===== config.mk =====
export PLATFORM = ihp-sg13g2
export DESIGN_NAME = store_queue_drain_ctrl_flat
export DESIGN_NICKNAME = d
export VERILOG_FILES = /design/src/rtl/store_queue_drain_ctrl_pkg.sv /design/src/rtl/store_queue_drain_ctrl_if.sv /design/src/rtl/store_queue_drain_ctrl.sv /design/src/flat_wrapper.sv
export SDC_FILE = /design/constraint.sdc
export NUM_CORES = 1
export LEC_CHECK = 0
export ABC_AREA = 1
export BUFFER_PORTS_ARGS = -buffer_cell sg13g2_buf_2
export CAP_MARGIN = 5
export CORE_ASPECT_RATIO = 2
export CORE_MARGIN = 20
export CORE_UTILIZATION = 50
export CTS_CLUSTER_SIZE = 8
export DETAILED_ROUTE_END_ITERATION = 7
export PLACE_DENSITY = 0.86
export SETUP_SLACK_MARGIN = 0.4
export SLEW_MARGIN = 10
export SYNTH_ARGS = -nofsm -noshare
export SYNTH_HDL_FRONTEND = slang
export SYNTH_SLANG_ARGS = --single-unit

===== constraint.sdc =====
create_clock -name clk -period 1.32 [get_ports clk]
set_clock_uncertainty 0.05 [all_clocks]
set_input_delay 0.066 -clock clk [delete_from_list [all_inputs] [get_ports clk]]
set_output_delay 0.066 -clock clk [all_outputs]
set_load 0.03 [all_outputs]

===== src/rtl/store_queue_drain_ctrl_pkg.sv =====
// Shared types for the store queue drain path: widths of the SQ index/count,
// cache write bus types, the drain FSM state and the block-to-byte address helper.
package store_queue_drain_ctrl_pkg;

   localparam int CONF_STORE_QUEUE_ENTRY_NUM = 16;
   localparam int CONF_COMMIT_WIDTH          = 2;
   localparam int CONF_REFILL_BACKOFF_CYCLES = 2;

   localparam int PHY_ADDR_WIDTH       = 32;
   localparam int LSQ_BLOCK_BYTE_NUM   = 4;
   localparam int LSQ_BLOCK_OFFSET_BIT = $clog2(LSQ_BLOCK_BYTE_NUM);
   localparam int LSQ_BLOCK_WIDTH      = 8 * LSQ_BLOCK_BYTE_NUM;
   localparam int LSQ_BLOCK_ADDR_WIDTH = PHY_ADDR_WIDTH - LSQ_BLOCK_OFFSET_BIT;

   localparam int STORE_QUEUE_INDEX_WIDTH =
      (CONF_STORE_QUEUE_ENTRY_NUM > 1) ? $clog2(CONF_STORE_QUEUE_ENTRY_NUM) : 1;
   localparam int STORE_QUEUE_COUNT_WIDTH   = $clog2(CONF_STORE_QUEUE_ENTRY_NUM + 1);
   localparam int STORE_COMMIT_NUM_WIDTH    = $clog2(CONF_COMMIT_WIDTH + 1);
   localparam int STORE_DRAIN_BACKOFF_WIDTH =
      ($clog2(CONF_REFILL_BACKOFF_CYCLES + 1) > 1) ? $clog2(CONF_REFILL_BACKOFF_CYCLES + 1) : 1;

   typedef logic [PHY_ADDR_WIDTH-1:0]            PhyAddrPath;
   typedef logic [LSQ_BLOCK_ADDR_WIDTH-1:0]      LSQ_BlockAddrPath;
   typedef logic [LSQ_BLOCK_WIDTH-1:0]           LSQ_BlockDataPath;
   typedef logic [LSQ_BLOCK_BYTE_NUM-1:0]        LSQ_WordByteEnablePath;
   typedef logic [STORE_QUEUE_INDEX_WIDTH-1:0]   StoreQueueIndexPath;
   typedef logic [STORE_QUEUE_COUNT_WIDTH-1:0]   StoreQueueCountPath;
   typedef logic [STORE_COMMIT_NUM_WIDTH-1:0]    StoreCommitNumPath;
   typedef logic [STORE_DRAIN_BACKOFF_WIDTH-1:0] StoreDrainBackoffPath;

   typedef enum logic [1:0] {
      DRAIN_IDLE        = 2'd0,
      DRAIN_ISSUE       = 2'd1,
      DRAIN_WAIT_REFILL = 2'd2,
      DRAIN_BACKOFF     = 2'd3
   } StoreDrainState;

   // A block address names an aligned block; the byte address appends a zero offset.
   function automatic PhyAddrPath LSQ_ToFullAddrFromBlockAddr(input LSQ_BlockAddrPath blockAddr);
      return {blockAddr, {LSQ_BLOCK_OFFSET_BIT{1'b0}}};
   endfunction

endpackage


===== src/rtl/store_queue_drain_ctrl_if.sv =====
// D-cache store port bundle: the drain controller is the master presenting
// writes, the cache is the slave answering with ack/nack and refill completion.
interface store_queue_drain_ctrl_if;
   import store_queue_drain_ctrl_pkg::*;

   logic                  dcWriteReq;
   PhyAddrPath            dcWriteAddr;
   LSQ_BlockDataPath      dcWriteData;
   LSQ_WordByteEnablePath dcWriteByteWE;
   logic                  dcWriteAck;
   logic                  dcWriteNack;
   logic                  dcRefillDone;

   modport master (
      output dcWriteReq, dcWriteAddr, dcWriteData, dcWriteByteWE,
      input  dcWriteAck, dcWriteNack, dcRefillDone
   );

   modport slave (
      input  dcWriteReq, dcWriteAddr, dcWriteData, dcWriteByteWE,
      output dcWriteAck, dcWriteNack, dcRefillDone
   );

endinterface


===== src/rtl/store_queue_drain_ctrl.sv =====
// Drains committed stores from the store queue head into the D-cache, one at a
// time and oldest first, retrying after a miss once the refill has landed.
// Port types are sized by the package CONF_* values; keep the parameters equal.
module store_queue_drain_ctrl
   import store_queue_drain_ctrl_pkg::*;
#(
   parameter int STORE_QUEUE_ENTRY_NUM = CONF_STORE_QUEUE_ENTRY_NUM,
   parameter int COMMIT_WIDTH          = CONF_COMMIT_WIDTH,
   parameter int REFILL_BACKOFF_CYCLES = CONF_REFILL_BACKOFF_CYCLES
) (
   input  logic                     clk,
   input  logic                     rst,
   input  StoreCommitNumPath        commitStoreNum,
   output StoreQueueIndexPath       headPtr,
   input  LSQ_BlockAddrPath         headAddr,
   input  LSQ_BlockDataPath         headData,
   input  LSQ_WordByteEnablePath    headByteWE,
   store_queue_drain_ctrl_if.master dc,
   output logic                     releaseEntry,
   output StoreQueueCountPath       pendingCount,
   output logic                     drainIdle
);

   localparam int SUM_WIDTH = STORE_QUEUE_COUNT_WIDTH + 1;

   StoreDrainState       state;
   StoreDrainState       next_state;
   StoreDrainBackoffPath backoff_count;
   StoreDrainBackoffPath next_backoff;
   logic                 release_now;
   logic                 load_request;
   logic [SUM_WIDTH-1:0] pending_sum;

   // The head entry is freed on the cycle the cache accepts it while issuing.
   assign release_now  = (state == DRAIN_ISSUE) && dc.dcWriteAck;
   assign load_request = (state == DRAIN_IDLE) && (pendingCount != '0);
   assign pending_sum  = {1'b0, pendingCount} + SUM_WIDTH'(commitStoreNum)
                         - SUM_WIDTH'(release_now);

   // Fences may proceed only when nothing is queued and no write is in flight.
   assign drainIdle = (state == DRAIN_IDLE) && (pendingCount == '0);

   // Next-state logic: ack beats nack, refill only matters while waiting for it.
   always_comb begin
      next_state   = state;
      next_backoff = backoff_count;
      unique case (state)
         DRAIN_IDLE: begin
            if (pendingCount != '0) next_state = DRAIN_ISSUE;
         end
         DRAIN_ISSUE: begin
            if (dc.dcWriteAck)       next_state = DRAIN_IDLE;
            else if (dc.dcWriteNack) next_state = DRAIN_WAIT_REFILL;
         end
         DRAIN_WAIT_REFILL: begin
            if (dc.dcRefillDone) begin
               if (REFILL_BACKOFF_CYCLES == 0) begin
                  next_state = DRAIN_ISSUE;
               end else begin
                  next_state   = DRAIN_BACKOFF;
                  next_backoff = StoreDrainBackoffPath'(REFILL_BACKOFF_CYCLES);
               end
            end
         end
         DRAIN_BACKOFF: begin
            if (backoff_count <= StoreDrainBackoffPath'(1)) begin
               next_state   = DRAIN_ISSUE;
               next_backoff = '0;
            end else begin
               next_backoff = backoff_count - StoreDrainBackoffPath'(1);
            end
         end
         default: next_state = DRAIN_IDLE;
      endcase
   end

   // State register and backoff counter; reset drops any in-flight request.
   always_ff @(posedge clk) begin
      if (rst) begin
         state         <= DRAIN_IDLE;
         backoff_count <= '0;
      end else begin
         state         <= next_state;
         backoff_count <= next_backoff;
      end
   end

   // Request register: the latched write is re-presented unchanged on every retry.
   always_ff @(posedge clk) begin
      if (rst) begin
         dc.dcWriteReq    <= 1'b0;
         dc.dcWriteAddr   <= '0;
         dc.dcWriteData   <= '0;
         dc.dcWriteByteWE <= '0;
      end else begin
         dc.dcWriteReq <= (next_state == DRAIN_ISSUE);
         if (load_request) begin
            dc.dcWriteAddr   <= LSQ_ToFullAddrFromBlockAddr(headAddr);
            dc.dcWriteData   <= headData;
            dc.dcWriteByteWE <= headByteWE;
         end
      end
   end

   // Head pointer, release pulse and pending count: commits and a release in
   // the same cycle both take effect.
   always_ff @(posedge clk) begin
      if (rst) begin
         headPtr      <= '0;
         releaseEntry <= 1'b0;
         pendingCount <= '0;
      end else begin
         releaseEntry <= release_now;
         pendingCount <= pending_sum[STORE_QUEUE_COUNT_WIDTH-1:0];
         if (release_now) begin
            if (headPtr == StoreQueueIndexPath'(STORE_QUEUE_ENTRY_NUM - 1))
               headPtr <= '0;
            else
               headPtr <= headPtr + StoreQueueIndexPath'(1);
         end
      end
   end

   assert property (@(posedge clk) disable iff (rst)
      pending_sum <= SUM_WIDTH'(STORE_QUEUE_ENTRY_NUM));

   assert property (@(posedge clk) disable iff (rst)
      (state == DRAIN_ISSUE) |-> !(dc.dcWriteAck && dc.dcWriteNack));

   assert property (@(posedge clk) disable iff (rst)
      commitStoreNum <= StoreCommitNumPath'(COMMIT_WIDTH));

endmodule


===== src/flat_wrapper.sv =====
// flat-port wrapper written by rule: the top's interface ports become plain ports
module store_queue_drain_ctrl_flat import store_queue_drain_ctrl_pkg::*;
#(
   parameter int STORE_QUEUE_ENTRY_NUM = CONF_STORE_QUEUE_ENTRY_NUM,
   parameter int COMMIT_WIDTH          = CONF_COMMIT_WIDTH,
   parameter int REFILL_BACKOFF_CYCLES = CONF_REFILL_BACKOFF_CYCLES
)
  (clk, rst, commitStoreNum, headPtr, headAddr, headData, headByteWE, releaseEntry, pendingCount, drainIdle, dc_dcWriteReq, dc_dcWriteAddr, dc_dcWriteData, dc_dcWriteByteWE, dc_dcWriteAck, dc_dcWriteNack, dc_dcRefillDone);
  store_queue_drain_ctrl_if dc_i ();
  input  logic clk;
  input  logic rst;
  input  StoreCommitNumPath commitStoreNum;
  output StoreQueueIndexPath headPtr;
  input  LSQ_BlockAddrPath headAddr;
  input  LSQ_BlockDataPath headData;
  input  LSQ_WordByteEnablePath headByteWE;
  output logic releaseEntry;
  output StoreQueueCountPath pendingCount;
  output logic drainIdle;
  output wire logic [$bits(dc_i.dcWriteReq)-1:0] dc_dcWriteReq;
  output wire logic [$bits(dc_i.dcWriteAddr)-1:0] dc_dcWriteAddr;
  output wire logic [$bits(dc_i.dcWriteData)-1:0] dc_dcWriteData;
  output wire logic [$bits(dc_i.dcWriteByteWE)-1:0] dc_dcWriteByteWE;
  input wire logic [$bits(dc_i.dcWriteAck)-1:0] dc_dcWriteAck;
  input wire logic [$bits(dc_i.dcWriteNack)-1:0] dc_dcWriteNack;
  input wire logic [$bits(dc_i.dcRefillDone)-1:0] dc_dcRefillDone;
  assign dc_dcWriteReq = dc_i.dcWriteReq;
  assign dc_dcWriteAddr = dc_i.dcWriteAddr;
  assign dc_dcWriteData = dc_i.dcWriteData;
  assign dc_dcWriteByteWE = dc_i.dcWriteByteWE;
  assign dc_i.dcWriteAck = dc_dcWriteAck;
  assign dc_i.dcWriteNack = dc_dcWriteNack;
  assign dc_i.dcRefillDone = dc_dcRefillDone;
  store_queue_drain_ctrl #(.STORE_QUEUE_ENTRY_NUM(STORE_QUEUE_ENTRY_NUM), .COMMIT_WIDTH(COMMIT_WIDTH), .REFILL_BACKOFF_CYCLES(REFILL_BACKOFF_CYCLES)) u_core (.clk(clk), .rst(rst), .commitStoreNum(commitStoreNum), .headPtr(headPtr), .headAddr(headAddr), .headData(headData), .headByteWE(headByteWE), .dc(dc_i), .releaseEntry(releaseEntry), .pendingCount(pendingCount), .drainIdle(drainIdle));
endmodule

==> reports/metrics.cfg, run 1 <==
[placement]
hpwl_mm=12.7
dp_slack_ps=39.7
globalplace.congestion=0.563
io_buffer_count=150

[synth]
synth_cells=390
netlist_area_um2=6440
synth_cell_types=22
yosysTopAreaCellShare_pct=61.6
synth_area_leader_cell=dfrbpq_1
yosys-top-cells-area=dfrbpq_1 (62%), a21oi_1 (10%), o21ai_1 (9.9%)
yosys_warnings=1
yosysMostFrequentCell=dfrbpq_1
seq_area_frac_synth_pct=61.6
dominantRegCellSynth=dfrbpq_1
syn_avg_cell_area_um2=16.5
ys_seq_elements=81
synthTopCellsByCount=dfrbpq_1 (81), inv_1 (78), a21oi_1 (72)

[clock_network]
cts_root_buf=buf_8
numCtsBuffers=17
cts.sinks=81
h-tree-depth=4
cts_buffer_depth=2

[global_route]
grt_max_degree=17
antenna_found_initial=0

[sta]
postGrtWorstEndpoint=u_core.pendingCount[4]$_SDFF_PP0_/D
worst-ep-kind=sequential cell input

[floorplan]
pin_count=153
die_w_um=120
die_y_um=200
start_util_pct=52.1
rows=41

[run_status]
outcome=stopped before the end
stop_stage=global routing (5_1_grt)
stop_error=[ERROR DPL-0033] detailed placement checks failed during check placement.

==> kinds of logic after synthesis <==
kind of cell	synth area share, %
buffers and inverters	9.89
other	0.225
flip-flops	61.6
AO/OA/AOI/OAI	20.2
AND/OR/NAND/NOR	7.16
XOR/XNOR	0.902
==> per-stage QoR <==
step	cell area, um^2	util (%)	std cells
2_1_floorplan	7680	-	471
3_3_place_gp	8860	71.7	645
3_5_place_dp	8860	71.7	645
4_1_cts	11900	96.2	796
==> repair_timing <==
item	4_1_cts
hold endpoints to repair	72
hold buffers	71
endpoints found under the setup margin	75
setup buffers	48
pin swaps	16
gates resized for setup	89
==> inputs of run 2 (changes only) <==
--- a/config.mk
+++ b/config.mk
@@ -8,13 +8,10 @@
 export ABC_AREA = 1
 export BUFFER_PORTS_ARGS = -buffer_cell sg13g2_buf_2
 export CAP_MARGIN = 5
-export CORE_ASPECT_RATIO = 2
 export CORE_MARGIN = 20
-export CORE_UTILIZATION = 50
-export CTS_CLUSTER_SIZE = 8
+export CORE_UTILIZATION = 40
 export DETAILED_ROUTE_END_ITERATION = 7
-export PLACE_DENSITY = 0.86
-export SETUP_SLACK_MARGIN = 0.4
+export PLACE_DENSITY_LB_ADDON = 0.15
 export SLEW_MARGIN = 10
 export SYNTH_ARGS = -nofsm -noshare
 export SYNTH_HDL_FRONTEND = slang
==> reports/metrics.cfg, run 2 <==
[synth]
synth_comb_area_leader=compound AO/OA/AOI/OAI gates
yosys-top-cells-area=dfrbpq_1 (62%), a21oi_1 (10%), o21ai_1 (9.9%)
synth_cells=390
yosysMostFrequentCell=dfrbpq_1
synthSimpleGateAreaFrac_pct=7.16
seq_area_frac_synth_pct=61.6
ys_seq_elements=81
dominantRegCellSynth=dfrbpq_1
netlist_area_um2=6440
synthTopCellsByCount=dfrbpq_1 (81), inv_1 (78), a21oi_1 (72)
yosys_warnings=1
synth_compound_area_share_pct=20.2
synth_cell_types=22
synth-xor-area-share_pct=0.902
muxShareOfSynthArea_pct=0
syn_avg_cell_area_um2=16.5
synth_area_leader_cell=dfrbpq_1
yosysTopAreaCellShare_pct=61.6

[global_route]
grt.overflow.total=0
grt_max_degree=17
grt_pass1_vias=3751
antenna_found_initial=0
grt_first_pass_wirelength_mm=25.4
grtUsageTotal_pct=8.10

[sta]
period_share_pct=93.3
post-route-min-period_ps=1230
tightest_slew_ps=188
fmax_mhz=812
relSlewSlack_pct=92.5
tns_ps=0
maxSlewViolCount=0
worst_slack_ps=89.1
setup_viol=0
hold_violations=0
fanout_violations=1

[clock_network]
cts_root_buf=buf_4
path_clk_slew_ps=30
clk_latency_ps=330
h-tree-depth=4
numCtsBuffers=17
cts_tree=done
cts_buffer_depth=2
cts.sinks=81

[placement]
hpwl_mm=12.0
dp_slack_ps=-120
io_buffer_count=150
place_area_um2=8690
globalplace.congestion=0.579

[drt]
dr.pass1.iters=4
vias=3608
via_per_inst=4.75
ant_nets=0
drt_wl_total_mm=16.4
drc=0
drt_iter0_markers=180
wire_per_inst_um=21.6

[worst_setup_path]
slowest_stage=dfrbpq_2
worstSetupEndpointType=flop
path_buf_inv=1
worstPathMaxFanout=4
crit_type=flop to flop
cp_slowest_stage_delay_ps=200
crit_chain=inv_2, nand3_1, xnor2_1, nor2b_2, nand2_2, nand2_2, nand2_1, nand2_1, xor2_1, nor2_1
start_kind=flop
cp_data_required_time_ps=1480
crit_family=simple AND/OR/NAND/NOR gates
worstPathArrival_ps=1400

[power_and_ir_drop]
p_per_area_nw_per_um2=998
p_total_mw=10.5
irDropWorstVdd_v=0.0167
leakagePower_nw=378

[floorplan]
rows=32
coreArea_um2=15300
die_y_um=167
start_util_pct=42.2
die_area_um2=27800
die_w_um=167
tapCellCount=0
pin_count=153

[run_status]
outcome=finished, violations left
violations=fanout limit

[cells_and_area]
reg.largest.list=u_core.dc.dcWriteData (32), u_core.dc.dcWriteAddr (30), u_core.pendingCount (5)
final_common_cell=buf_2
fin_area_um2=10500
fin_util_pct=68.6
largest_reg_flops=32
num_antenna_cells=0
layout_common_cells=buf_2 (165), inv_1 (93), tiehi (81)
nets=819
max_flop_register=u_core.dc.dcWriteData
layout-drive-gt1-share_pct=26.9
syn_to_final_growth_pct=62.8

[job]
max_cap_violations=0

[hold_path]
worstHoldPathType=input pin to flop

-- run 2: cell type report --
type                    instances  area (um^2)
clock buffers                  17          392
clock inverters                15         81.6
fillers                       761         4790
inverters                      79          432
multi-input cells             203         1830
flip-flops and latches         81         3970
tie cells                      83          602
repair buffers                281         3170
-- run 2: path summary, 6_finish.rpt --
kind	startpoint	endpoint	slack, ps	cells after the start
max	u_core.state[1]	u_core.pendingCount[3]	90	10
min	commitStoreNum[1]	u_core.pendingCount[3]	20	5
max reg2reg	u_core.state[1]	u_core.pendingCount[3]	90	10
min reg2reg	u_core.dc.dcWriteData[13]	u_core.dc.dcWriteData[13]	240	2
-- run 2: report_power, final --
| part | switching, mW | total [mW] | internal (mW) |
|---|---|---|---|
| registers | 0.314 | 4.91 | 4.60 |
| logic | 2.31 | 3.93 | 1.61 |
| clock network | 0.673 | 1.62 | 0.947 |
| total | 3.30 | 10.5 | 7.16 |
-- run 2: worst min-delay path, delay by kind of cell --
family | cells | cell delay, ps
simple gates | 2 | 90
compound gates | 1 | 50
buf+inv | 1 | 70
xor+xnor | 1 | 90
-- run 2: through the flow --
stage	instances	hold slack, ps
6_report	759	24.1
2_1_floorplan	471	127
3_3_place_gp	640	176
5_1_grt	759	17.9
4_1_cts	750	11.7
3_5_place_dp	644	181
-- run 2: cell families (layout without fill, tap and decap cells) --
kind of cell / Yosys count / count (layout)
compound gates: 143 / 143
buf+inv: 104 / 392
simple gates: 56 / 56
other cells: 2 / 83
flops: 81 / 81
xor+xnor: 4 / 4
-- run 2: what timing repair did --
item                                    4_1_cts  5_1_grt
resized for setup                             1       12
endpoints found under the setup margin       23       39
cloned                                        0        0
setup buffers                                 2        9
hold endpoints to repair                     75        0
pin swaps                                     0        5
hold buffers                                 72        0
-- run 2: per-layer routing --
metal   track usage [%]  vias to the layer above  wire, um
Metal1                -                     1959         -
Metal2             21.6                     1585      9210
Metal3             11.8                       64      6780
Metal4           0.0967                        0       407
Metal5                0                        -         0
Power figures use the tool's default switching activity.
==> inputs of run 3 (changes only) <==
--- a/config.mk
+++ b/config.mk
@@ -5,7 +5,6 @@
 export SDC_FILE = /design/constraint.sdc
 export NUM_CORES = 1
 export LEC_CHECK = 0
-export ABC_AREA = 1
 export BUFFER_PORTS_ARGS = -buffer_cell sg13g2_buf_2
 export CAP_MARGIN = 5
 export CORE_MARGIN = 20
==> reports/metrics.cfg, run 3 <==
[run_status]
outcome=finished, violations left
violations=fanout limit

[cells_and_area]
largest_reg_flops=32
max_flop_register=u_core.dc.dcWriteData
syn_to_final_growth_pct=48.4
num_antenna_cells=0
fin_util_pct=62.1
instances_no_fill=736
reg.largest.list=u_core.dc.dcWriteData (32), u_core.dc.dcWriteAddr (30), u_core.pendingCount (5)
nets=796
layout_common_cells=buf_2 (161), nand2_1 (98), dfrbpq_1 (81), tiehi (81), dlygate4sd3_1 (72)
final_common_cell=buf_2
layout-drive-gt1-share_pct=36.1

[worst_setup_path]
slowest_stage=or4_1
worstPathMaxFanout=7
start_kind=flop
cp_data_required_time_ps=1470
worstSetupEndpointType=flop
path_buf_inv=2
worstPathArrival_ps=1370
crit_type=flop to flop
crit_chain=or2_1, or4_1, nand2_2, buf_8, buf_2, nand2_1, a21oi_2
cp_slowest_stage_delay_ps=210
crit_family=simple AND/OR/NAND/NOR gates

[synth]
netlist_area_um2=7180
ys_seq_elements=81
yosysTopAreaCellShare_pct=55.3
synth_area_leader_cell=dfrbpq_1
dominantRegCellSynth=dfrbpq_1
synthSimpleGateAreaFrac_pct=21.2
yosysMostFrequentCell=nand2_1
synth-xor-area-share_pct=2.02
muxShareOfSynthArea_pct=0.253
syn_avg_cell_area_um2=18.4
synthTopCellsByCount=nand2_1 (98), dfrbpq_1 (81), nand2_2 (41)
yosys_warnings=1
synth_comb_area_leader=simple AND/OR/NAND/NOR gates
synth_cells=389
yosys-top-cells-area=dfrbpq_1 (55%), nand2_1 (9.9%), a21oi_2 (8.1%)
synth_cell_types=30
seq_area_frac_synth_pct=55.3
synth_compound_area_share_pct=13.9

[global_route]
grtUsageTotal_pct=7.43
grt_pass1_vias=3736
grt_first_pass_wirelength_mm=25.3
antenna_found_initial=0
grt_max_degree=17
grt.overflow.total=0

[sta]
hold_violations=0
post-route-min-period_ps=1220
whs_ps=227
setup_viol=0
period_share_pct=92.5
fanout_violations=1
fmax_mhz=819
maxSlewViolCount=0
relSlewSlack_pct=90.8
tightest_slew_ps=231
rsz0062_at_grt=true
tns_ps=0

[power_and_ir_drop]
internal-power_mw=6.94
p_total_mw=10.3
irDropWorstVdd_v=0.0228
leakagePower_nw=485
p_seq_share_pct=45.4
p_per_area_nw_per_um2=972
p_comb_share_pct=39.0
p_sw_mw=3.41
power.clock.fraction_pct=15.6
sw_frac_of_total_pct=32.9

[clock_network]
clk_latency_ps=330
cts_tree=done
cts_buffer_depth=2
path_clk_slew_ps=30
numCtsBuffers=17
h-tree-depth=4
postCtsSetupBuffers=0
cts.sinks=81
cts_root_buf=buf_4

[floorplan]
rows=34
die_area_um2=30300
tapCellCount=0
die_y_um=174
start_util_pct=41.8
pin_count=153
die_w_um=174
coreArea_um2=17100

[drt]
drc=0
drt_iter0_markers=119
wire_per_inst_um=22.5
via_per_inst=4.70
drt_wl_total_mm=16.6
dr.pass1.iters=4
vias=3459
ant_nets=0

[placement]
dp.cells=632
globalplace.congestion=0.583
hpwl_mm=12.6
io_buffer_count=150

[hold_path]
worstHoldPathType=input pin to flop

[job]
max_cap_violations=0

run 3: cell count changes after synthesis, moves of 5 or more:
cell     change
nor2_1       +7
inv_1       -76
nor3_1       -6
nand2_2     +39
a21oi_2     +40
buf_16       +5
a21oi_1     -39
nand2_1     +81
o21ai_1     -65
buf_2        -6
run 3: per-stage QoR:
| step | worst slack (ps) | area, um^2 |
|---|---|---|
| after global routing | -2.49 | 10600 |
| after floorplan | 123 | 7760 |
| final | 98.4 | 10600 |
| after detailed placement | 85.6 | 8990 |
| after CTS | 72.2 | 10600 |
| after global placement | 135 | 8990 |
run 3: routing by layer:
metal   wire [um]  vias up  share of wire [%]  global-route usage (%)
Metal1          -     1923                  -                       -
Metal4        128        0               0.77                       0
Metal2       9170     1512                 55                    19.0
Metal5          0        -                  0                       0
Metal3       7280       24                 44                    11.6
run 3: path summary, 6_finish.rpt:
kind                                              start                    endpoint  slack [ps]  cells past startpoint
worst min register to register  u_core.backoff_count[0]     u_core.backoff_count[0]         250                      2
worst max-delay path             u_core.pendingCount[3]  u_core.dc.dcWriteByteWE[0]         100                      7
worst min-delay path                       headData[28]   u_core.dc.dcWriteData[28]         230                      4
worst max register to register   u_core.pendingCount[3]  u_core.dc.dcWriteByteWE[0]         100                      7
run 3: worst register-to-register path: stages, from the launching register on:
cell and delay [ps]:
dfrbpq_1 200, or2_1 140, or4_1 210, nand2_2 110, buf_8 110, buf_2 120, nand2_1 100, a21oi_2 80
run 3: layout make-up:
class                           count  area, um^2
Fill cell                         891        6500
Sequential cell                    81        3970
Timing Repair Buffer              262        2910
Multi-Input combinational cell    276        2690
Tie cell                           83         602
Clock buffer                       17         392
Clock inverter                     15        81.6
Inverter                            2        10.9
run 3: power by group through the flow:
stage / Sequential, mW / Clock, mW / Combinational [mW]
5_1_grt: 4.77 / 1.75 / 4.41
3_3_place_gp: 4.73 / 0 / 3.85
3_5_place_dp: 4.75 / 0 / 3.92
4_1_cts: 4.71 / 1.67 / 4.06
6_report: 4.70 / 1.62 / 4.03
2_1_floorplan: 5.38 / 0 / 2.52
run 3: cells by family (layout without fill, tap and decap cells):
group | Yosys count | after routing
and+or+nand+nor | 181 | 181
DFF | 81 | 81
muxes | 1 | 1
xor gates and xnor gates | 10 | 10
AOI/OAI and AO/OA | 84 | 84
buffers and inverters | 30 | 296
other | 2 | 83
run 3: repair_timing:
action	in CTS	in global routing
gates resized for setup	0	3
hold endpoints to repair	73	0
hold buffers	72	0
endpoints found under the setup margin	0	8
==> inputs of run 4 (changes only) <==
--- a/config.mk
+++ b/config.mk
@@ -10,7 +10,9 @@
 export CORE_MARGIN = 20
 export CORE_UTILIZATION = 40
 export DETAILED_ROUTE_END_ITERATION = 7
+export GPL_TIMING_DRIVEN = 0
 export PLACE_DENSITY_LB_ADDON = 0.15
+export REMOVE_ABC_BUFFERS = 1
 export SLEW_MARGIN = 10
 export SYNTH_ARGS = -nofsm -noshare
 export SYNTH_HDL_FRONTEND = slang
==> reports/metrics.cfg, run 4 (synthesized netlist as in run 3, its figures left out) <==
[drt]
drc=0
drt_wl_total_mm=17.3
wire_per_inst_um=23.3
vias=3490
drt_iter0_markers=103
via_per_inst=4.71
dr.pass1.iters=4
ant_nets=0

[sta]
whs_ps=9.42
period_share_pct=96.9
post-route-min-period_ps=1280
fmax_mhz=782
setup_viol=0
hold_violations=0
worst_slack_ps=40.9
fanout_violations=1
relSlewSlack_pct=89.7
rsz0062_at_grt=true
tns_ps=0
tightest_slew_ps=257
maxSlewViolCount=0

[global_route]
grtUsageTotal_pct=7.62
antenna_found_initial=0
grt_pass1_vias=3703
grt_max_degree=17
grt.overflow.total=0
grt_first_pass_wirelength_mm=26.0

[cells_and_area]
reg.largest.list=u_core.dc.dcWriteData (32), u_core.dc.dcWriteAddr (30), u_core.pendingCount (5)
max_flop_register=u_core.dc.dcWriteData
final_common_cell=buf_2
layout_common_cells=buf_2 (153), nand2_1 (97), tiehi (81)
largest_reg_flops=32
multi_input_area_um2=2700
layout-drive-gt1-share_pct=37.2
fillers=875
seqCellArea_um2=3970
num_antenna_cells=0
nets=801
syn_to_final_growth_pct=51.1

[placement]
dp_slack_ps=-548
hpwl_mm=13.1
io_buffer_count=150
globalplace.congestion=0.551

[clock_network]
cts_buffer_depth=2
cts.sinks=81
path_clk_slew_ps=30
cts_tree=done
numCtsBuffers=17
cts_root_buf=buf_4
clk_latency_ps=330
h-tree-depth=4

[power_and_ir_drop]
p_per_area_nw_per_um2=1010
irDropWorstVdd_v=0.0159
leakagePower_nw=477

[floorplan]
tapCellCount=0
coreArea_um2=17100
die_y_um=174
start_util_pct=41.8
die_w_um=174
die_area_um2=30300
rows=34
pin_count=153

[job]
max_cap_violations=0

[worst_setup_path]
worstSetupEndpointType=flop
worstPathArrival_ps=1430
crit_type=flop to flop
start_kind=flop
cp_data_required_time_ps=1470
worstPathMaxFanout=8

[run_status]
violations=fanout limit
outcome=finished, violations left

[hold_path]
worstHoldPathType=input pin to flop

## run 4: changes by cell type in the layout (fill, tap and decap cells not counted), sizes merged
cell	before	now
buf	207	214
dlygate4sd3	72	70
## run 4: routing by layer
metal / global-route usage, % / wire (um) / part of all wire, % / vias up
Metal1: - / - / - / 1937
Metal2: 20.3 / 10100 / 59 / 1524
Metal3: 11.2 / 7060 / 41 / 29
Metal4: 0 / 97 / 0.56 / 0
Metal5: 0 / 0 / 0 / -
## run 4: final cells by class
| class | count | area share (%) |
|---|---|---|
| flip-flops and latches | 81 | 36.6 |
| repair buffers | 267 | 28.5 |
| multi-input cells | 276 | 24.9 |
| tie cells | 83 | 5.56 |
| clock buffers | 17 | 3.61 |
| clock inverters | 15 | 0.753 |
| inverters | 2 | 0.100 |
## run 4: timing repair
item | in CTS | in global routing
pin swaps | 0 | 2
endpoints found under the setup margin | 65 | 53
resized for setup | 35 | 23
endpoints found under the hold margin | 72 | 0
hold buffers | 70 | 0
setup buffers | 2 | 8
## run 4: path summary, 6_finish.rpt
kind	cells past startpoint	start	end	slack, ps
hold / removal	3	rst	u_core.dc.dcWriteData[30]	9
hold reg to reg	2	u_core.dc.dcWriteData[31]	u_core.dc.dcWriteData[31]	250
setup / recovery	8	u_core.pendingCount[2]	u_core.dc.dcWriteData[3]	40
setup reg to reg	8	u_core.pendingCount[2]	u_core.dc.dcWriteData[3]	40
## run 4: worst max-delay path, stage by stage (launching register included)
cell      delay, ps
dfrbpq_2        190
or2_1           130
or4_1           230
and2_2          120
buf_4           100
buf_8           100
buf_8            90
nand2_1          60
a21oi_1          70
## run 4: stage by stage
stage / instances / total power, mW / area (um^2) / utilization, %
finish: 741 / 11.0 / 10800 / 63.2
global route: 741 / 11.5 / 10800 / 63.2
CTS: 733 / 10.6 / 10600 / 62.1
detailed placement: 630 / 8.53 / 8900 / 51.9
global placement: 592 / 6.73 / 8620 / 50.3
floorplan: 442 / 6.43 / 7260 / -
## run 4: report_power, final
| part | internal (mW) | switching, mW |
|---|---|---|
| sequential | 4.42 | 0.294 |
| combinational | 2.00 | 2.62 |
| clock | 0.947 | 0.672 |
